===== src/rtl/bms_pkg.sv =====
// Shared BMS definitions: SoC range, estimator FSM states and current sign convention.
// Pack current is signed mA, positive while charging; soc_protection limits use the same SoC range.
package bms_pkg;

  localparam int         SOC_W   = 8;
  localparam logic [7:0] SOC_MAX = 8'd100;

  typedef enum logic [1:0] {
    ST_UNINIT = 2'd0,
    ST_RUN    = 2'd1,
    ST_NORM   = 2'd2
  } soc_state_e;

  function automatic logic [SOC_W-1:0] clamp_soc(input logic [SOC_W-1:0] v);
    return (v > SOC_MAX) ? SOC_MAX : v;
  endfunction

endpackage


===== src/rtl/soc_charge_eff_scaler.sv =====
// Registered charge-efficiency stage: positive current scaled by EFF_Q8/256, negative passed through.
// Instantiated only when SOC_COULOMB_EFF_EN is defined.
module soc_charge_eff_scaler #(
  parameter int         CUR_W  = 16,
  parameter logic [7:0] EFF_Q8 = 8'd250
) (
  input  logic                    clk,
  input  logic                    rst,
  input  logic                    flush,
  input  logic                    in_valid,
  input  logic signed [CUR_W-1:0] in_ma,
  output logic                    out_valid,
  output logic signed [CUR_W-1:0] out_ma
);

  logic signed [CUR_W+8:0] prod;
  logic                    out_valid_d, out_valid_q;
  logic signed [CUR_W-1:0] out_ma_d, out_ma_q;

  always_comb begin
    prod        = $signed({{9{in_ma[CUR_W-1]}}, in_ma}) * $signed({{(CUR_W + 1){1'b0}}, EFF_Q8});
    out_ma_d    = in_ma;
    if (!in_ma[CUR_W-1]) begin
      // Gain is below 1, so the shifted product always fits back in CUR_W bits.
      out_ma_d = CUR_W'(prod >>> 8);
    end
    out_valid_d = in_valid && !flush;
  end

  always_ff @(posedge clk) begin
    if (rst) begin
      out_valid_q <= 1'b0;
      out_ma_q    <= '0;
    end else begin
      out_valid_q <= out_valid_d;
      out_ma_q    <= out_ma_d;
    end
  end

  assign out_valid = out_valid_q;
  assign out_ma    = out_ma_q;

endmodule


===== src/rtl/soc_coulomb_estimator.sv =====
// Coulomb-counting SoC estimator: integrates current into a residual and walks soc_percent one step per cycle.
// Optional macro SOC_COULOMB_EFF_EN inserts the registered charge-efficiency stage.
module soc_coulomb_estimator
  import bms_pkg::*;
#(
  parameter logic [31:0] CAP_MAS = 32'd3_600_000,
  parameter int          CUR_W   = 16,
  parameter logic [7:0]  EFF_Q8  = 8'd250,
  localparam int         RES_W   = 33 + CUR_W
) (
  input  logic                    clk,
  input  logic                    rst,
  input  logic                    init_valid,
  input  logic [7:0]              init_soc,
  input  logic                    sample_valid,
  output logic                    sample_ready,
  input  logic signed [CUR_W-1:0] current_ma,
  output logic [7:0]              soc_percent,
  output logic                    soc_valid,
  output logic                    soc_update,
  output logic [1:0]              dbg_state,
  output logic signed [RES_W-1:0] dbg_residual
);

  localparam logic signed [RES_W-1:0] STEP = $signed({{(RES_W - 32){1'b0}}, CAP_MAS / 32'd100});

  soc_state_e              state_q, state_d;
  logic [SOC_W-1:0]        soc_q, soc_d;
  logic [SOC_W-1:0]        entry_q, entry_d;
  logic signed [RES_W-1:0] res_q, res_d;
  logic                    valid_q, valid_d;
  logic                    upd_q, upd_d;

  logic                    acc_en;
  logic signed [CUR_W-1:0] acc_ma;
  logic signed [RES_W-1:0] acc_ext, res_sum, res_adj;
  logic [SOC_W-1:0]        soc_adj;

  // Handshake: a sample transfers on a cycle where sample_valid && sample_ready; ready depends only on
  // registered state, and a same-cycle init_valid discards the transferred sample.
`ifdef SOC_COULOMB_EFF_EN
  logic                    stage_valid;
  logic signed [CUR_W-1:0] stage_ma;
  logic                    stage_in_valid;

  always_comb begin
    sample_ready   = (state_q == ST_RUN) && !stage_valid;
    stage_in_valid = sample_valid && sample_ready && !init_valid;
    acc_en         = stage_valid;
    acc_ma         = stage_ma;
  end

  soc_charge_eff_scaler #(
    .CUR_W (CUR_W),
    .EFF_Q8(EFF_Q8)
  ) u_eff_scaler (
    .clk      (clk),
    .rst      (rst),
    .flush    (init_valid),
    .in_valid (stage_in_valid),
    .in_ma    (current_ma),
    .out_valid(stage_valid),
    .out_ma   (stage_ma)
  );
`else
  always_comb begin
    sample_ready = (state_q == ST_RUN);
    acc_en       = sample_valid && sample_ready;
    acc_ma       = current_ma;
  end
`endif

  always_comb begin
    state_d = state_q;
    soc_d   = soc_q;
    entry_d = entry_q;
    res_d   = res_q;
    valid_d = valid_q;
    upd_d   = 1'b0;
    acc_ext = {{(RES_W - CUR_W){acc_ma[CUR_W-1]}}, acc_ma};
    res_sum = res_q + acc_ext;
    res_adj = res_q;
    soc_adj = soc_q;

    if (init_valid) begin
      soc_d   = clamp_soc(init_soc);
      res_d   = '0;
      valid_d = 1'b1;
      state_d = ST_RUN;
      upd_d   = (clamp_soc(init_soc) != soc_q);
    end else begin
      case (state_q)
        ST_RUN: begin
          if (acc_en) begin
            res_d = res_sum;
            if (res_sum[RES_W-1] || (res_sum >= STEP)) begin
              state_d = ST_NORM;
              entry_d = soc_q;
            end
          end
        end
        ST_NORM: begin
          // One whole-percent move per cycle; at either end of the range the residual is discarded.
          if (res_q >= STEP) begin
            if (soc_q == SOC_MAX) begin
              res_adj = '0;
            end else begin
              soc_adj = soc_q + 1'b1;
              res_adj = res_q - STEP;
            end
          end else if (res_q[RES_W-1]) begin
            if (soc_q == '0) begin
              res_adj = '0;
            end else begin
              soc_adj = soc_q - 1'b1;
              res_adj = res_q + STEP;
            end
          end
          soc_d = soc_adj;
          res_d = res_adj;
          if (!res_adj[RES_W-1] && (res_adj < STEP)) begin
            state_d = ST_RUN;
            upd_d   = (soc_adj != entry_q);
          end
        end
        default: ;
      endcase
    end
  end

  always_ff @(posedge clk) begin
    if (rst) begin
      state_q <= ST_UNINIT;
      soc_q   <= '0;
      entry_q <= '0;
      res_q   <= '0;
      valid_q <= 1'b0;
      upd_q   <= 1'b0;
    end else begin
      state_q <= state_d;
      soc_q   <= soc_d;
      entry_q <= entry_d;
      res_q   <= res_d;
      valid_q <= valid_d;
      upd_q   <= upd_d;
    end
  end

  assign soc_percent  = soc_q;
  assign soc_valid    = valid_q;
  assign soc_update   = upd_q;
  assign dbg_state    = state_q;
  assign dbg_residual = res_q;

endmodule


===== config.mk =====
export PLATFORM = ihp-sg13g2
export DESIGN_NAME = soc_coulomb_estimator
export DESIGN_NICKNAME = d
export VERILOG_FILES = /design/src/rtl/bms_pkg.sv /design/src/rtl/soc_charge_eff_scaler.sv /design/src/rtl/soc_coulomb_estimator.sv
export SDC_FILE = /design/constraint.sdc
export NUM_CORES = 1
export LEC_CHECK = 0
export BUFFER_PORTS_ARGS = -buffer_cell sg13g2_buf_2
export CAP_MARGIN = 0
export CORE_MARGIN = 20
export CORE_UTILIZATION = 31
export CTS_CLUSTER_SIZE = 4
export DETAILED_ROUTE_END_ITERATION = 6
export GPL_TIMING_DRIVEN = 0
export SYNTH_ARGS = -nofsm -noshare
export SYNTH_HDL_FRONTEND = slang
export SYNTH_HIERARCHICAL = 1
export SYNTH_SLANG_ARGS = --single-unit

===== constraint.sdc =====
create_clock -name clk -period 3.05 [get_ports clk]
set_input_delay 0.61 -clock clk [delete_from_list [all_inputs] [get_ports clk]]
set_output_delay 0.61 -clock clk [all_outputs]
set_load 0.005 [all_outputs]

===== ihp-sg13g2_excerpts/config.mk =====
# Excerpt of ihp-sg13g2/config.mk
# The design's config.mk overrides what is set with ?=.
export DONT_USE_CELLS += \
sg13g2_lgcp_1 \
sg13g2_sighold \
sg13g2_slgcp_1 \
sg13g2_dfrbp_2
export IO_PLACER_V ?= Metal2
export IO_PLACER_H ?= Metal3
export CORE_MARGIN ?= 17.5
export PLACE_DENSITY ?= 0.65
export MIN_ROUTING_LAYER    ?= Metal2
export MAX_ROUTING_LAYER    ?= Metal5

===== ihp-sg13g2_excerpts/tech.lef =====
# Excerpt of ihp-sg13g2/lef/sg13g2_tech.lef
LAYER Metal2
  TYPE ROUTING ;
  DIRECTION VERTICAL ;
  PITCH 0.48 ;
  WIDTH 0.20 ;
END Metal2
LAYER Metal3
  TYPE ROUTING ;
  DIRECTION HORIZONTAL ;
  PITCH 0.42 ;
  WIDTH 0.20 ;
END Metal3
LAYER Metal4
  TYPE ROUTING ;
  DIRECTION VERTICAL ;
  PITCH 0.48 ;
  WIDTH 0.20 ;
END Metal4
LAYER Metal5
  TYPE ROUTING ;
  DIRECTION HORIZONTAL ;
  PITCH 0.42 ;
  WIDTH 0.20 ;
END Metal5
# Excerpt of ihp-sg13g2/lef/sg13g2_stdcell.lef
SITE CoreSite
  CLASS CORE ;
  SIZE 0.48 BY 3.78 ;
END CoreSite

===== ihp-sg13g2_excerpts/setRC.tcl =====
# Excerpt of ihp-sg13g2/setRC.tcl
# kohm/um and pF/um, for estimates until the routed wires are extracted.
set_layer_rc -layer Metal2 -resistance 2.53519E-03 -capacitance 1.69121E-04
set_layer_rc -layer Metal3 -resistance 1.54329E-03 -capacitance 1.82832E-04
set_layer_rc -layer Metal4 -resistance 6.31424E-04 -capacitance 1.66454E-04
set_layer_rc -layer Metal5 -resistance 6.84051E-04 -capacitance 8.57431E-05
set_wire_rc -signal -resistance 2.07259E-03 -capacitance 1.73072E-04
set_wire_rc -clock -resistance 2.48603E-03 -capacitance 1.44812E-04

===== ihp-sg13g2_excerpts/cells.lib =====
/* Parts of the Liberty data used for synthesis and timing (excerpt, values as in the source). It
   holds, for a selection of cell families, the type with the most instances after synthesis of the
   first run. It also covers part of the worst setup path after layout of the first run. Delay
   tables are given for some arcs of that path, cut to the rows and columns near its slews and
   loads. Where several tables fit an arc's edges, the slowest sets its delay; tables that set no
   delay on this path are left out. The other tables are samples, cut to their first index points.
   Everything else is left out. */
/* ihp-sg13g2/lib/sg13g2_stdcell_typ_1p20V_25C.lib */
library (sg13g2_stdcell_typ_1p20V_25C) {
  delay_model : table_lookup;
  capacitive_load_unit (1,pf);
  leakage_power_unit : "1pW";
  time_unit : "1ns";
  voltage_unit : "1V";
  input_threshold_pct_fall : 50;
  input_threshold_pct_rise : 50;
  nom_temperature : 25;
  nom_voltage : 1.2;
  output_threshold_pct_fall : 50;
  output_threshold_pct_rise : 50;
  slew_lower_threshold_pct_fall : 20;
  slew_lower_threshold_pct_rise : 20;
  slew_upper_threshold_pct_fall : 80;
  slew_upper_threshold_pct_rise : 80;
  operating_conditions (sg13g2_stdcell_typ_1p20V_25C) {
    process : 1;
    temperature : 25;
    voltage : 1.2;
  }
  power_lut_template (POWER_7x7ds1) {
    variable_1 : input_transition_time;
    variable_2 : total_output_net_capacitance;
  }
  lu_table_template (TIMING_DELAY_7x7ds1) {
    variable_1 : input_net_transition;
    variable_2 : total_output_net_capacitance;
  }
  cell (sg13g2_a21oi_1) {
    area : 9.072;
    cell_leakage_power : 114.477;
    pin (Y) {
      direction : "output";
      function : "!((A1*A2)+B1)";
      max_capacitance : 0.3;
    }
    pin (A1) {
      direction : "input";
      capacitance : 0.00301392;
    }
    pin (A2) {
      direction : "input";
      capacitance : 0.00304949;
    }
    pin (B1) {
      direction : "input";
      capacitance : 0.00287829;
    }
  }
  cell (sg13g2_a221oi_1) {
    area : 14.5152;
    pin (Y) {
      direction : "output";
      function : "!((A1*A2)+(B1*B2)+C1)";
      max_capacitance : 0.3;
      timing () {
        related_pin : "A1";
        timing_sense : negative_unate;
        timing_type : combinational;
        when : "(A2 * B1 * !B2 * !C1)";
        cell_rise (TIMING_DELAY_7x7ds1) {
          index_1 ("0.0186, 0.0966");
          index_2 ("0.0234, 0.039");
          values ( \
            "0.30735, 0.444921", \
            "0.3378, 0.475713" \
          );
        }
      }
    }
    pin (A1) {
      direction : "input";
      capacitance : 0.00296655;
    }
    pin (A2) {
      direction : "input";
      capacitance : 0.00300247;
    }
    pin (B1) {
      direction : "input";
      capacitance : 0.00292453;
    }
    pin (B2) {
      direction : "input";
      capacitance : 0.00302059;
    }
    pin (C1) {
      direction : "input";
      capacitance : 0.0028559;
    }
  }
  cell (sg13g2_and4_1) {
    area : 14.5152;
    pin (X) {
      direction : "output";
      function : "(A*B*C*D)";
      max_capacitance : 0.3;
      timing () {
        related_pin : "B";
        timing_sense : positive_unate;
        timing_type : combinational;
        cell_rise (TIMING_DELAY_7x7ds1) {
          index_1 ("0.174, 0.3294, 0.6408");
          index_2 ("0.001, 0.0234");
          values ( \
            "0.18056, 0.26552", \
            "0.217087, 0.304998", \
            "0.270831, 0.3647" \
          );
        }
      }
    }
    pin (A) {
      direction : "input";
      capacitance : 0.00236977;
    }
    pin (B) {
      direction : "input";
      capacitance : 0.00249579;
    }
    pin (C) {
      direction : "input";
      capacitance : 0.00249119;
    }
    pin (D) {
      direction : "input";
      capacitance : 0.00249915;
    }
  }
  cell (sg13g2_buf_1) {
    area : 7.2576;
    cell_leakage_power : 110.317;
    pin (X) {
      direction : "output";
      function : "A";
      max_capacitance : 0.3;
    }
    pin (A) {
      direction : "input";
      capacitance : 0.00226339;
    }
  }
  cell (sg13g2_buf_4) {
    area : 14.5152;
    pin (X) {
      direction : "output";
      function : "A";
      max_capacitance : 1.2;
      timing () {
        related_pin : "A";
        timing_sense : positive_unate;
        timing_type : combinational;
        cell_fall (TIMING_DELAY_7x7ds1) {
          index_1 ("0.0186, 0.0966");
          index_2 ("0.001, 0.0936, 0.156");
          values ( \
            "0.0624446, 0.126646, 0.162059", \
            "0.0998451, 0.165055, 0.200625" \
          );
        }
      }
    }
    pin (A) {
      direction : "input";
      capacitance : 0.00370215;
    }
  }
  cell (sg13g2_mux2_1) {
    area : 18.144;
    pin (X) {
      direction : "output";
      function : "(!S*A0)+(S*A1)";
      max_capacitance : 0.3;
      timing () {
        related_pin : "S";
        timing_sense : negative_unate;
        timing_type : combinational;
        when : "(A0 * !A1)";
        cell_rise (TIMING_DELAY_7x7ds1) {
          index_1 ("0.0186, 0.0966");
          index_2 ("0.001, 0.0234, 0.039");
          values ( \
            "0.115562, 0.184804, 0.228487", \
            "0.148863, 0.218209, 0.261906" \
          );
        }
      }
    }
    pin (A0) {
      direction : "input";
      capacitance : 0.00278055;
    }
    pin (A1) {
      direction : "input";
      capacitance : 0.00288461;
    }
    pin (S) {
      direction : "input";
      capacitance : 0.00505031;
    }
  }
  cell (sg13g2_nand2_1) {
    area : 7.2576;
    cell_leakage_power : 81.2456;
    pin (Y) {
      direction : "output";
      function : "!(A*B)";
      max_capacitance : 0.3;
    }
    pin (A) {
      direction : "input";
      capacitance : 0.00288593;
    }
    pin (B) {
      direction : "input";
      capacitance : 0.00297812;
    }
  }
  cell (sg13g2_nand2b_2) {
    area : 14.5152;
    pin (Y) {
      direction : "output";
      function : "!(!A_N*B)";
      max_capacitance : 0.6;
      timing () {
        related_pin : "A_N";
        timing_sense : positive_unate;
        timing_type : combinational;
        cell_fall (TIMING_DELAY_7x7ds1) {
          index_1 ("0.0186, 0.0966");
          index_2 ("0.001, 0.0468, 0.078");
          values ( \
            "0.0842136, 0.188233, 0.254974", \
            "0.122387, 0.226631, 0.293458" \
          );
        }
      }
    }
    pin (A_N) {
      direction : "input";
      capacitance : 0.00219968;
    }
    pin (B) {
      direction : "input";
      capacitance : 0.00561566;
    }
  }
  cell (sg13g2_nor2_1) {
    area : 7.2576;
    cell_leakage_power : 82.9235;
    pin (Y) {
      direction : "output";
      function : "!(A+B)";
      max_capacitance : 0.3;
    }
    pin (A) {
      direction : "input";
      capacitance : 0.00304068;
    }
    pin (B) {
      direction : "input";
      capacitance : 0.00291906;
    }
  }
  cell (sg13g2_nor4_2) {
    area : 21.7728;
    pin (Y) {
      direction : "output";
      function : "!(A+B+C+D)";
      max_capacitance : 0.6;
      timing () {
        related_pin : "C";
        timing_sense : negative_unate;
        timing_type : combinational;
        cell_rise (TIMING_DELAY_7x7ds1) {
          index_1 ("0.0186, 0.0966");
          index_2 ("0.001, 0.0468, 0.078");
          values ( \
            "0.0914896, 0.366506, 0.550948", \
            "0.115165, 0.392629, 0.577629" \
          );
        }
      }
    }
    pin (A) {
      direction : "input";
      capacitance : 0.00575888;
    }
    pin (B) {
      direction : "input";
      capacitance : 0.00571716;
    }
    pin (C) {
      direction : "input";
      capacitance : 0.00567206;
    }
    pin (D) {
      direction : "input";
      capacitance : 0.00553397;
    }
  }
  cell (sg13g2_o21ai_1) {
    area : 9.072;
    cell_leakage_power : 126.64;
    pin (Y) {
      direction : "output";
      function : "!((A1+A2)*B1)";
      max_capacitance : 0.3;
      internal_power () {
        related_pin : "B1";
        rise_power (POWER_7x7ds1) {
          index_1 ("0.0186, 0.0966, 0.174");
          index_2 ("0.001, 0.0234, 0.039");
          values ( \
            "0.00172614, 0.00224959, 0.00224182", \
            "0.00156982, 0.00200902, 0.00204874", \
            "0.00172095, 0.00186158, 0.00200056" \
          );
        }
      }
    }
    pin (A1) {
      direction : "input";
      capacitance : 0.00337155;
    }
    pin (A2) {
      direction : "input";
      capacitance : 0.0033406;
    }
    pin (B1) {
      direction : "input";
      capacitance : 0.00320963;
    }
  }
  cell (sg13g2_xnor2_1) {
    area : 14.5152;
    pin (Y) {
      direction : "output";
      function : "!(A^B)";
      max_capacitance : 0.3;
      timing () {
        related_pin : "B";
        timing_sense : non_unate;
        timing_type : combinational;
        cell_rise (TIMING_DELAY_7x7ds1) {
          index_1 ("0.0186, 0.0966");
          index_2 ("0.0234, 0.039");
          values ( \
            "0.18021, 0.270233", \
            "0.216223, 0.306536" \
          );
        }
      }
    }
    pin (A) {
      direction : "input";
      capacitance : 0.00562179;
    }
    pin (B) {
      direction : "input";
      capacitance : 0.00508831;
    }
  }
}

# Yosys cells after proc, flatten, opt, wreduce, memory -nomap -nowiden
# Index checks and enable logic that the tools add are counted.
# word_totals
regBits,69
in_bits,28
# op_classes
addsub,5
n_lt_le_gt_ge,4
eq_ne,11
muxes,25
bitwise,1
n_reduce_logical,13
# ops
cell,n
49-bit 2-to-1 mux,7
49-bit by 17-bit greater-or-equal comparator with 1-bit output (second input constant),2
49-bit case mux with 2 select lines,1
8-bit 2-to-1 mux,9
49-bit by 16-bit adder with 49-bit output,1
49-bit by 17-bit adder with 49-bit output (second input constant),1
49-bit by 17-bit < comparator with 1-bit output (second input constant),1
49-bit by 17-bit subtractor with 49-bit output (second input constant),1
8-bit != test,2
4-bit AND reduction,3
8-bit by 1-bit adder with 8-bit output (second input constant),1
8-bit by 7-bit equality test with 1-bit output (second input constant),1
8-bit by 7-bit > comparator with 1-bit output (second input constant),1
8-bit logical NOT,1
8-bit by 1-bit subtractor with 8-bit output (second input constant),1
2-bit 2-to-1 mux,3
3-bit by 2-bit != test with 1-bit output (second input constant),2
1-bit 2-to-1 mux,4
2-bit by 1-bit != test with 1-bit output (second input constant),2
2-bit case mux with 2 select lines,1
2-bit nonzero test,2
3-bit != test (second input constant),1
3-bit nonzero test,1
2-bit by 1-bit equality test with 1-bit output (second input constant),1
8 further kinds,9

# Logic depth before layout (Yosys ltp)
# Gate-level depths: netlist of the first run.
# depth
word_depth,11
depth_mapped,19

# Worst setup path after synthesis of the first run
# Ideal clock, no wire load.
# synth_path
path_kind,input port to flip-flop
from,in current_ma[8]
to,reg entry_q[2]
setup_ns,0.118
arrival_ns,2.628
required_time_ns,2.932
setup_slack_ns,0.304
path_stages,19
cell_sequence,buf_2 -> or2_1 -> buf_1 -> a221oi_1 -> o21ai_1 -> buf_1 -> or4_1 -> a21o_1 -> buf_1 -> nand3_1 -> buf_4 -> mux2_1 -> xor2_1 -> nor4_2 -> and4_1 -> buf_2 -> a21oi_2 -> buf_4 -> mux2_1
# synth_between
elab_chain_cells,4
# synth_rtl
item,line_no,text
start: declaration,soc_coulomb_estimator.sv:17,"input logic signed [CUR_W-1:0] current_ma,"
49-bit by 16-bit adder with 49-bit output (*),soc_coulomb_estimator.sv:81,res_sum = res_q + acc_ext;
49-bit by 17-bit greater-or-equal comparator with 1-bit output,soc_coulomb_estimator.sv:96,if (res_sum[RES_W-1] || (res_sum >= STEP)) begin
1-bit logical OR (*),soc_coulomb_estimator.sv:96,
4-bit AND reduction (no line) (*),-,
end signal: assignment,soc_coulomb_estimator.sv:142,entry_q <= entry_d;
end: declaration,soc_coulomb_estimator.sv:29,"logic [SOC_W-1:0] entry_q, entry_d;"
# Every way passes the cells marked *; elsewhere a longest branch is shown, timed or not.
# A chain may end at the register's enable or synchronous reset.

# Worst setup path after layout of the first run
# layout_path
from,in current_ma[14]
to,reg entry_q[4]
# Same word-level chain as after synthesis.

# The excerpt's cells in the synthesized netlist of the first run
# synth_cells_by_type
lib_cell,n,area_um2
nand2_1,152,1103.2
nor2_1,152,1103.2
o21ai_1,129,1170.3
a21oi_1,119,1079.6
buf_1,119,863.7
xnor2_1,56,812.9
buf_4,50,725.8
a221oi_1,47,682.2
mux2_1,28,508.0
and4_1,17,246.8
nor4_2,15,326.6
nand2b_2,1,14.5
other types (27),787,10953.9
total,1672,19590.5

# Worst setup path after layout of the first run, arc by arc
# Loads are pin plus wire capacitance. Wire resistance can move a delay away from a plain table lookup.
# layout_launch
path_kind,input port to flip-flop
input_arrival_ns,0.6100
# layout_path_arcs
lib_cell,pins,edge_in_out,wire_delay_in_ns,in_slew_ns,load_cap_pF,cell_delay_ns,out_arrival_ns
buf_8,A -> X,fall -> fall,0.0001,0.0003,0.0331,0.0653,0.6754
xnor2_1,B -> Y,fall -> rise,0.0009,0.0266,0.0297,0.2199,0.8962
nor2_1,A -> Y,rise -> fall,0.0006,0.2655,0.0227,0.1864,1.0831
and2_1,B -> X,fall -> fall,0.0002,0.1344,0.0033,0.1147,1.1980
buf_2,A -> X,fall -> fall,0.0000,0.0248,0.0197,0.0890,1.2871
and3_1,C -> X,fall -> fall,0.0002,0.0420,0.0052,0.0918,1.3791
buf_4,A -> X,fall -> fall,0.0001,0.0295,0.0294,0.0870,1.4662
a221oi_1,A1 -> Y,fall -> rise,0.0009,0.0362,0.0244,0.3231,1.7902
buf_4,A -> X,rise -> rise,0.0008,0.3580,0.0266,0.2154,2.0064
nor3_1,B -> Y,rise -> fall,0.0003,0.0559,0.0030,0.0459,2.0526
nand2b_2,A_N -> Y,fall -> fall,0.0000,0.0348,0.0281,0.1533,2.2058
xnor2_1,B -> Y,fall -> fall,0.0008,0.1057,0.0095,0.1420,2.3486
nor4_2,C -> Y,fall -> rise,0.0001,0.0873,0.0133,0.1868,2.5355
and4_1,B -> X,rise -> rise,0.0003,0.1755,0.0166,0.2400,2.7758
buf_2,A -> X,rise -> rise,0.0003,0.0920,0.0184,0.1183,2.8944
a21oi_2,A2 -> Y,rise -> fall,0.0003,0.0496,0.0112,0.0744,2.9690
buf_8,A -> X,fall -> fall,0.0001,0.0631,0.0593,0.1039,3.0730
mux2_1,S -> X,fall -> rise,0.0010,0.0378,0.0053,0.1369,3.2110
# layout_path_end
arrival_ns,3.2110
required_time_ns,3.2398
setup_slack_ns,0.0288

==> summary.md, run 1 <==
| Metric | Value |
|---|---|
| Status | finished with violations |
| Violated checks | max-fanout violations |
| Highest clock rate | around 0.33 GHz |
| Netlist cell types | 39 |
| WS Path Type | in2reg |
| Post-Syn Instances | about 1.7k |
| Horiz. Die Dim | between 200 and 300 um |
| Die area | about 85000 um^2 |
| Most frequent cells in the layout | buf_1, buf_2, nor2_1 |
| Crit path buffers/inverters | 6 |
| Clk slew on worst S/H paths | approximately 0.030 ns |
| Number of core rows | 65 |
| Slew HR | between 80% and 90% |
| Remaining Overflow, GRT | 0 |
| Crit share post-route | about 100% |
| CTS Sinks | 69 |
| Main flop type after synthesis | dfrbpq_1 |
| Area grow syn2layout | 18.2% |
| Worst-path cell chain | buf_8 -> xnor2_1 -> nor2_1 -> and2_1 -> buf_2 -> and3_1 -> buf_4 -> a221oi_1 -> buf_4 -> nor3_1 -> nand2b_2 -> xnor2_1 -> nor4_2 -> and4_1 -> buf_2 -> a21oi_2 -> buf_8 -> mux2_1 |
| Synth area leaders | dfrbpq_1, o21ai_1, nand2_1 |
| 1st-pass router iterations | 5 |
| First-pass GRT wire length | around 100000 um |
| Starting DRT DRC Count | between 1.5k and 2k |
| Fillers | about 4.2k |
| Vias per cell | about 7.1 |
| Routed via count | ~14k |
| Crit path launch type | input pin |
| Total CTS buffers | 17 |
| FF+latch count, synth | slightly below 70 |
| Placer Congestion | between 0.6 and 0.7 |
| Count of boundary I/O pins | 90 |
| Placed cells | about 1.9k |
| Finished Layout Cells | 1992 |
| Max incr delay on CP | 0.32 ns |
| Max-fanout violation count | 1 |
| Vias in the first global route | between 10k and 15k |
| Top cell type's share of synthesized area | ~17% |
| CTS tree | built |
| Routed len/inst | 35.7 um |
| Commonest non-fill, non-tap cell in the layout | buf_1 |
| Nets | 2011 |
| Drc violations | 0 |
| Leak | about 2500 nW |
| Hold_buf cts | 0 |
| Antenna Violating Nets Remaining | 0 |
| Dpl cell area | 21500 um^2 |
| Initial Util | a little under a third |
| Crit path arrival time | roughly 3.2 ns |
| H-tree depth | 4 |
| Total wire length | a little over 70000 um |
| Largest family of logic cells by synthesized area | simple AND/OR/NAND/NOR gates |
| Compound-Gate Fraction of Synth Area | around 22% |
| XOR/XNOR Fraction of Synth Area | about 6.2% |
| Endpoints failing setup | 0 |
| Setup slack after layout | roughly 0.029 ns |
| ANT cells | 0 |
| Die H | 291 um |
| Count of input and output buffers | 75 |
| Total track usage | around a tenth |
| PD cells | 179 nW/um^2 |
| Util after Layout | between 30 and 40% |
| Hold Crit Class | reg2reg |
| Syn. warnings | 3 |
| Slowest cell on the critical path | a221oi_1 |
| Crit path required time | roughly 3.2 ns |
| Final Max Slew Viols | 0 |
| Clock buffer depth | 2 |
| Clock Skew | roughly 0.005 ns |
| # Taps | 0 |
| Simple-Gate Fraction of Synth Area | around a third |
| MaxCap Viol Count | 0 |
| Clk root buf | buf_8 |
| Core Area | approximately 60000 um^2 |
| Crit Path Max Fanout | 8 |
| Critical Path Sink Type | register |
| Initial antenna violation count | 0 |
| Pin count of the biggest net entering global routing | 17 |
| Final Hold Vio Count | 0 |
| Share of layout cells above drive strength 1 | 16.6% |
| Mapped cell area | slightly below 20000 um^2 |
| Slew at the pin closest to its max-slew limit | 0.488 ns |
| Post-synthesis mux area share | 3.67% |
| Cell family with most CP delay | simple AND/OR/NAND/NOR gates |
| Min Tclk post-route | a little over 3 ns |
| Clock latency on the worst-skew pair | around 0.31 ns |
| DP Worst Slack | -2.20 ns |
| Register area share after synthesis | roughly 17% |
| VDD IR max | 4540 uV |
| Largest area contributor in the netlist | dfrbpq_1 |
| Final HPWL DP | 57900 um |
| Mean post-synth cell area | 11.7 um^2 |
| Post-route cell area | between 20000 and 25000 um^2 |
## power breakdown
part | internal [mW] | total, mW | switching, mW
sequential | 1.26 | 1.27 | 0.00990
clock | 0.797 | 1.18 | 0.376
combinational | 0.677 | 1.71 | 1.03
total | 2.73 | 4.15 | 1.42
## cells by family after synthesis
group	Yosys count
compound gates	422
xor+xnor	84
buf+inv	317
flops	69
mux	34
other cells	1
simple gates	745
## through the flow
stage	setup TNS [ns]	hold slack [ns]	power [mW]
CTS	0	0.300	4.02
finish	0	0.295	4.15
global route	-0.0148	0.318	4.30
detailed placement	-42.28	0.291	2.80
global placement	-5.19	0.283	2.73
floorplan	0	0.278	2.31
## repair_timing
action | 4_1_cts | 5_1_grt
cloned | 0 | 0
pin swaps | 9 | 39
setup endpoints to repair | 33 | 11
setup buffers | 9 | 39
resized for setup | 43 | 61
## cells in the mapped netlist, types with 10 or more instances
cell type and count:
buf_1 119, nor4_2 15, dfrbpq_1 69, nor4_1 27, and4_1 17, inv_1 65, a221oi_1 47, mux2_1 28
buf_2 66, buf_8 14, nor2b_1 36, and2_1 54, xnor2_1 56, a21oi_1 119, nand2_1 152, or4_1 13
a22oi_1 86, nand3_1 71, xor2_1 28, nor2_1 152, o21ai_1 129, and3_1 17, nor3_1 42, buf_4 50
nand2b_1 33, a21o_1 35, or3_1 10, nand4_1 55, or2_1 39
## final cells by class
| cell class | count | area (um^2) | share of cell area, % |
|---|---|---|---|
| tie | 69 | 501 | 2.16 |
| timing repair buffer | 228 | 2080 | 8.98 |
| sequential | 69 | 3380 | 14.6 |
| clock buffer | 17 | 749 | 3.24 |
| multi-input combinational | 1285 | 13300 | 57.6 |
| inverter | 65 | 356 | 1.54 |
| clock inverter | 11 | 59.9 | 0.258 |
| buffer | 248 | 2700 | 11.7 |
## tightest hold or removal path: stages, from the launching register on
cell      delay [ns]
dfrbpq_1        0.18
inv_1           0.03
a21oi_1         0.05
## worst paths after layout
path | from | slack, ns | endpoint | cells past startpoint
worst max-delay path | current_ma[14] | 0.03 | entry_q[4]$_SDFFE_PP0P_ | 18
worst min-delay path | soc_valid$_SDFFE_PP0P_ | 0.29 | soc_valid$_SDFFE_PP0P_ | 2
worst max register to register | dbg_residual[22]$_SDFFE_PP0P_ | 0.08 | entry_q[4]$_SDFFE_PP0P_ | 18
worst min register to register | soc_valid$_SDFFE_PP0P_ | 0.29 | soc_valid$_SDFFE_PP0P_ | 2
## flip-flops by register name, summed over array words and instances, names as in the netlist
signal / cells
entry_q: 8
dbg_residual: 49
soc_percent: 8
dbg_state: 2
soc_valid: 1
soc_update: 1
## routing by layer
| layer | vias up | track usage [%] | routed length (um) |
|---|---|---|---|
| Metal1 | 6433 | - | - |
| Metal2 | 6464 | 23.5 | 28100 |
| Metal3 | 1185 | 17.4 | 31400 |
| Metal4 | 137 | 1.81 | 9390 |
| Metal5 | - | 0.695 | 2160 |
Note: power is estimated with default switching activity, not from simulation.
==> run 2: changes to the inputs <==
--- a/config.mk
+++ b/config.mk
@@ -5,6 +5,7 @@
 export SDC_FILE = /design/constraint.sdc
 export NUM_CORES = 1
 export LEC_CHECK = 0
+export ABC_AREA = 1
 export BUFFER_PORTS_ARGS = -buffer_cell sg13g2_buf_2
 export CAP_MARGIN = 0
 export CORE_MARGIN = 20
@@ -12,6 +13,7 @@
 export CTS_CLUSTER_SIZE = 4
 export DETAILED_ROUTE_END_ITERATION = 6
 export GPL_TIMING_DRIVEN = 0
+export PLACE_DENSITY_LB_ADDON = 0.25
 export SYNTH_ARGS = -nofsm -noshare
 export SYNTH_HDL_FRONTEND = slang
 export SYNTH_HIERARCHICAL = 1
==> summary.md, run 2 <==
| Metric | Value |
|---|---|
| Status | finished with violations |
| Violated checks | max-fanout violations, negative setup slack |
| Most common cell in the netlist | nand2_1 |
| NetSw | between 1 and 1.5 mW |
| Top cell type's share of synthesized area | a little over a fifth |
| Vias per cell | a little under 6 |
| Clock latency on the worst-skew pair | just over 0.3 ns |
| Crit path required time | between 3 and 4 ns |
| Final Hold Vio Count | 0 |
| Register area share after synthesis | 21.7% |
| WS Path Type | in2reg |
| ANT cells | 0 |
| Mean post-synth cell area | 10.4 um^2 |
| Metal3 Routed Length | ~22000 um |
| Share of layout cells above drive strength 1 | 16.1% |
| Mapped cell area | 15500 um^2 |
| Core Area | between 40000 and 50000 um^2 |
| Finished Layout Cells | between 1.5k and 2k |
| CTS tree | built |
| Placer Congestion | a little over 0.5 |
| Final HPWL DP | 39300 um |
| First-pass GRT wire length | approximately 76000 um |
| Setup slack after layout | -0.179 ns |
| DR top layer | Metal5 |
| Drc violations | 0 |
| Crit Path Max Fanout | 5 |
| Nets | around 1.9k |
| Most common library cells after synthesis | nand2_1, nor2_1, inv_1 |
| CTS Sinks | 69 |
| Vias in the first global route | 10.8k |
| Internal Pwr Total | 2.68 mW |
| Antenna Violating Nets Remaining | 0 |
| Largest area contributor in the netlist | dfrbpq_1 |
| Final Max Slew Viols | 0 |
| # Taps | 0 |
| Reg power frac | between 30 and 40% |
| Max-fanout violation count | 1 |
| Hold Crit Class | reg2reg |
| Combinational share of power | about 36% |
| Max FFs per register | a little under 50 |
| Crit path launch type | input pin |
| Total CTS buffers | 17 |
| MaxCap Viol Count | 0 |
| Syn. warnings | 3 |
| FF+latch count, synth | between 60 and 70 |
| Critical Path Sink Type | register |
| Post-Syn Instances | between 1k and 1.5k |
| Highest clock rate | slightly above 0.3 GHz |
| 1st-pass router iterations | 5 |
| Metal2 WL | 24000 um |
| Routed via count | around 11k |
| VDD IR max | between 7000 and 8000 uV |
| Slew HR | 78.0% |
| Placed cells | 1704 |
| Slowest cell on the critical path | nand3_1 |
| Main flop type after synthesis | dfrbpq_1 |
| Slew at the pin closest to its max-slew limit | about 0.55 ns |
| Horiz. Die Dim | ~260 um |
| Clock buffer depth | 2 |
| Clk network pwr share | a little under a third |
| Min Tclk post-route | approximately 3.2 ns |
| Routed len/inst | 26.3 um |
| Max incr delay on CP | about 0.16 ns |
| Most frequent cells in the layout | buf_1, nand2_1, inv_1 |
| Metal4 WL | between 3000 and 4000 um |
| Count of input and output buffers | between 80 and 90 |
| Synth area leaders | dfrbpq_1, nand2_1, nor2_1 |
| Initial antenna violation count | 0 |
| Crit share post-route | 106% |
| RSZ-0062 raised after global routing | true |
| Setup TNS | -1.81 ns |
| Clk root buf | buf_8 |
| Switching Share | a little under a third |
| Commonest non-fill, non-tap cell in the layout | buf_1 |
| Count of boundary I/O pins | 90 |
| Die H | about 260 um |
| Clk slew on worst S/H paths | roughly 0.03 ns |
| Die area | between 60000 and 70000 um^2 |
| CP most frequent cell | nand2_2 |
| Endpoints failing setup | 12 |
| Pin count of the biggest net entering global routing | 17 |
| Area grow syn2layout | 30.6% |
| PD cells | approximately 190 nW/um^2 |
| Crit path arrival time | ~3.4 ns |
| Clock Skew | 0.0162 ns |
| Number of core rows | 58 |
| Netlist cell types | 33 |
| Hold_buf cts | 0 |
| Initial Util | between 30% and 40% |
| Leak | approximately 1900 nW |
| Remaining Overflow, GRT | 0 |
| Starting DRT DRC Count | 880 |
| Util after Layout | 41.4% |
| Total wire length | ~51000 um |
| Total track usage | a little under a tenth |
| DP Worst Slack | -1.19 ns |
| H-tree depth | 4 |
==> run 2: cell count changes after synthesis, sizes merged, moves of 42 or more <==
cell,previous run,this run
a221oi,47,5
buf,252,86
inv,65,203
nand2,152,315
nor2,156,215
o21ai,129,69
==> run 2: area by class of cell <==
class / instances / area (um^2)
clock inverters: 11 / 59.9
tie cells: 69 / 501
repair buffers: 330 / 2980
flip-flops and latches: 69 / 3390
inverters: 203 / 1130
plain buffers: 84 / 791
clock buffers: 17 / 749
fillers: 3361 / 28700
multi-input cells: 1137 / 10700
==> run 2: kinds of logic (layout without fill, tap and decap cells) <==
| group | Yosys count | after routing | synth area share, % |
|---|---|---|---|
| AND/OR/NAND/NOR | 771 | 771 | 40.2 |
| AO/OA/AOI/OAI | 266 | 266 | 16.6 |
| buffers and inverters | 289 | 645 | 12.0 |
| XOR/XNOR | 100 | 100 | 9.34 |
| other | 1 | 69 | 0.0467 |
| flip-flops | 69 | 69 | 21.7 |
==> run 2: metal layers <==
layer	GRT usage, %	vias up
Metal4	0.586	17
Metal5	0	-
Metal3	15.4	535
Metal1	-	5587
Metal2	23.0	5139
==> run 2: worst paths after layout <==
path | depth (start not counted) | to | slack [ns] | start
worst max register to register | 30 | dbg_state[0]$_SDFFE_PP0P_ | -0.15 | dbg_residual[6]$_SDFFE_PP0P_
worst max-delay path | 35 | entry_q[3]$_SDFFE_PP0P_ | -0.18 | current_ma[1]
worst min register to register | 2 | soc_valid$_SDFFE_PP0P_ | 0.30 | soc_valid$_SDFFE_PP0P_
worst min-delay path | 2 | soc_valid$_SDFFE_PP0P_ | 0.30 | soc_valid$_SDFFE_PP0P_
==> run 2: timing repair <==
action	4_1_cts	5_1_grt
resized for setup	83	90
setup buffers	192	52
gates cloned	0	0
endpoints found under the setup margin	54	32
pin swaps	37	54
==> run 2: power groups by stage <==
stage                     Clock [mW]  Combinational, mW  Sequential [mW]
after floorplan                    0              0.729             1.28
after global placement             0               1.00             1.29
after detailed placement           0               1.04             1.29
after CTS                       1.21               1.25             1.27
after global routing            1.26               1.52             1.28
final                           1.19               1.41             1.28
==> run 2: critical path, delay by kind of cell <==
kind,cells,cell delay (ns)
AND/OR/NAND/NOR,26,2.03
buffers and inverters,6,0.50
AO/OA/AOI/OAI,1,0.09
XOR/XNOR,2,0.21
==> run 2: through the flow <==
stage | hold WS [ns] | instance area (um^2) | power, mW
2_1_floorplan | 0.278 | 16000 | 2.01
3_3_place_gp | 0.295 | 16800 | 2.29
3_5_place_dp | 0.294 | 17200 | 2.32
4_1_cts | 0.302 | 19800 | 3.74
5_1_grt | 0.320 | 20300 | 4.06
6_report | 0.298 | 20300 | 3.87
==> run 3: changes to the inputs <==
--- a/config.mk
+++ b/config.mk
@@ -5,7 +5,7 @@
 export SDC_FILE = /design/constraint.sdc
 export NUM_CORES = 1
 export LEC_CHECK = 0
-export ABC_AREA = 1
+export ABC_AREA = 0
 export BUFFER_PORTS_ARGS = -buffer_cell sg13g2_buf_2
 export CAP_MARGIN = 0
 export CORE_MARGIN = 20
@@ -13,6 +13,7 @@
 export CTS_CLUSTER_SIZE = 4
 export DETAILED_ROUTE_END_ITERATION = 6
 export GPL_TIMING_DRIVEN = 0
+export MAX_ROUTING_LAYER = Metal4
 export PLACE_DENSITY_LB_ADDON = 0.25
 export SYNTH_ARGS = -nofsm -noshare
 export SYNTH_HDL_FRONTEND = slang
==> summary.md, run 3 (synthesis gave the netlist of run 1 again) <==
| Metric | Value |
|---|---|
| Status | finished with violations |
| Violated checks | max-fanout violations, negative setup slack |
| Horiz. Die Dim | just under 300 um |
| Clk root buf | buf_8 |
| Power Total | between 4 and 5 mW |
| Crit path buffers/inverters | 18 |
| Final HPWL DP | 60600 um |
| Number of core rows | 65 |
| Crit share post-route | 100% |
| Hold Crit Class | reg2reg |
| Critical Path Sink Type | register |
| Fillers | ~4.2k |
| Crit path arrival time | around 3.2 ns |
| Worst path depth | 25 |
| Clock latency on the worst-skew pair | between 0.3 and 0.4 ns |
| 1st-pass router iterations | 7 |
| Pin count of the biggest net entering global routing | 17 |
| Crit path launch type | input pin |
| # Taps | 0 |
| Slew HR | between 70% and 80% |
| Cell family with most CP delay | buffers and inverters |
| Endpoints failing setup | 1 |
| Setup slack after layout | -0.0116 ns |
| Die H | ~300 um |
| Antenna Violating Nets Remaining | 0 |
| Remaining Overflow, GRT | 0 |
| Routed via count | between 10k and 15k |
| Total track usage | between 15 and 20% |
| Placer Congestion | ~0.75 |
| Slowest cell on the critical path | nand4_1 |
| Clock Skew | roughly 0.0084 ns |
| Nets | ~2.0k |
| ANT cells | 0 |
| Highest clock rate | 0.327 GHz |
| Clock buffer depth | 2 |
| Core Area | about 60000 um^2 |
| Count of boundary I/O pins | 90 |
| CP most frequent cell | buf_16 |
| CTS tree | built |
| Total wire length | roughly 75000 um |
| Starting DRT DRC Count | 1527 |
| Drc violations | 0 |
| Most frequent cells in the layout | buf_1, buf_2, nand2_1 |
| Initial Util | about a third |
| Max incr delay on CP | 0.29 ns |
| Routed len/inst | 37.4 um |
| Worst hold stages | 2 |
| Vias in the first global route | 13.3k |
| MaxCap Viol Count | 0 |
| Crit path required time | ~3.2 ns |
| CTS Sinks | 69 |
| Final Hold Vio Count | 0 |
| Die area | about 85000 um^2 |
| Hold_buf cts | 0 |
| Initial antenna violation count | 0 |
| PD cells | 179 nW/um^2 |
| Max FFs per register | between 40 and 50 |
| Min Tclk post-route | about 3.1 ns |
| R2R depth | 21 |
| Worst hold margin | 0.297 ns |
| Setup TNS | -0.0116 ns |
| Leak | roughly 2500 nW |
| VDD IR max | about 4400 uV |
| Final Max Slew Viols | 0 |
| Slew at the pin closest to its max-slew limit | ~0.50 ns |
| Clk slew on worst S/H paths | 0.03 ns |
| First-pass GRT wire length | between 100000 and 150000 um |
| Share of layout cells above drive strength 1 | between 10% and 20% |
| Vias per cell | 7.08 |
| WS Path Type | in2reg |
| Commonest non-fill, non-tap cell in the layout | buf_1 |
| Crit Path Max Fanout | 8 |
| Count of input and output buffers | 75 |
| Total CTS buffers | 17 |
| H-tree depth | 4 |
| Area grow syn2layout | 20.9% |
| Max-fanout violation count | 1 |
| Util after Layout | 38.4% |
-- run 3: changes by cell type in the layout (fill, tap and decap cells not counted), moves of 27 or more --
cell	before	now
a221oi_1	5	47
a22oi_1	59	86
and2_1	19	54
buf_1	271	221
buf_2	116	179
buf_4	7	56
inv_1	206	75
mux2_1	0	28
nand2_1	233	151
nand2_2	82	1
nand4_1	15	55
nor2_1	191	150
o21ai_1	69	129
or2_1	2	39
-- run 3: stage by stage --
step | worst slack (ns) | instance area (um^2) | cells
floorplan | 0.304 | 20100 | 1740
CTS | 0.00189 | 23000 | 1965
global route | -0.0639 | 23700 | 2007
detailed placement | -2.39 | 21500 | 1921
global placement | -0.650 | 20800 | 1815
finish | -0.0116 | 23700 | 2007
-- run 3: per-layer routing --
layer | vias up | global-route usage, % | routed length [um]
Metal1 | 6461 | - | -
Metal2 | 6681 | 24.7 | 30400
Metal3 | 1070 | 19.5 | 35900
Metal4 | 0 | 1.35 | 8770
Metal5 | - | - | 0
-- run 3: area by class of cell --
| cell class | instances | area, um^2 | area share (%) |
|---|---|---|---|
| buffer | 251 | 2900 | 12.2 |
| clock buffer | 17 | 749 | 3.16 |
| clock inverter | 11 | 59.9 | 0.253 |
| inverter | 65 | 356 | 1.50 |
| multi-input combinational | 1285 | 13400 | 56.5 |
| sequential | 69 | 3380 | 14.3 |
| tie | 69 | 501 | 2.11 |
| timing repair buffer | 240 | 2360 | 9.96 |
-- run 3: repair_timing --
item	in CTS	in global routing
endpoints found under the setup margin	35	11
setup buffers	17	42
gates resized for setup	59	64
pin swaps	13	40
-- run 3: path summary, 6_finish.rpt --
path                                     start                   endpoint  slack (ns)
setup / recovery                current_ma[15]  dbg_state[0]$_SDFFE_PP0P_       -0.01
setup reg to reg  dbg_residual[8]$_SDFFE_PP0P_  dbg_state[0]$_SDFFE_PP0P_        0.08
hold reg to reg         soc_valid$_SDFFE_PP0P_     soc_valid$_SDFFE_PP0P_        0.30
hold / removal          soc_valid$_SDFFE_PP0P_     soc_valid$_SDFFE_PP0P_        0.30
-- run 3: worst register-to-register path, delay by kind of cell, from the launching register on --
kind / cells / stage delay, ns
AND/OR/NAND/NOR: 7 / 0.93
AO/OA/AOI/OAI: 5 / 0.76
flip-flops: 1 / 0.17
buffers and inverters: 9 / 0.96
-- run 3: power breakdown --
group	total, mW	internal (mW)	switching, mW
registers	1.27	1.26	0.00993
logic	1.80	0.711	1.09
clock network	1.17	0.798	0.373
total	4.24	2.77	1.47
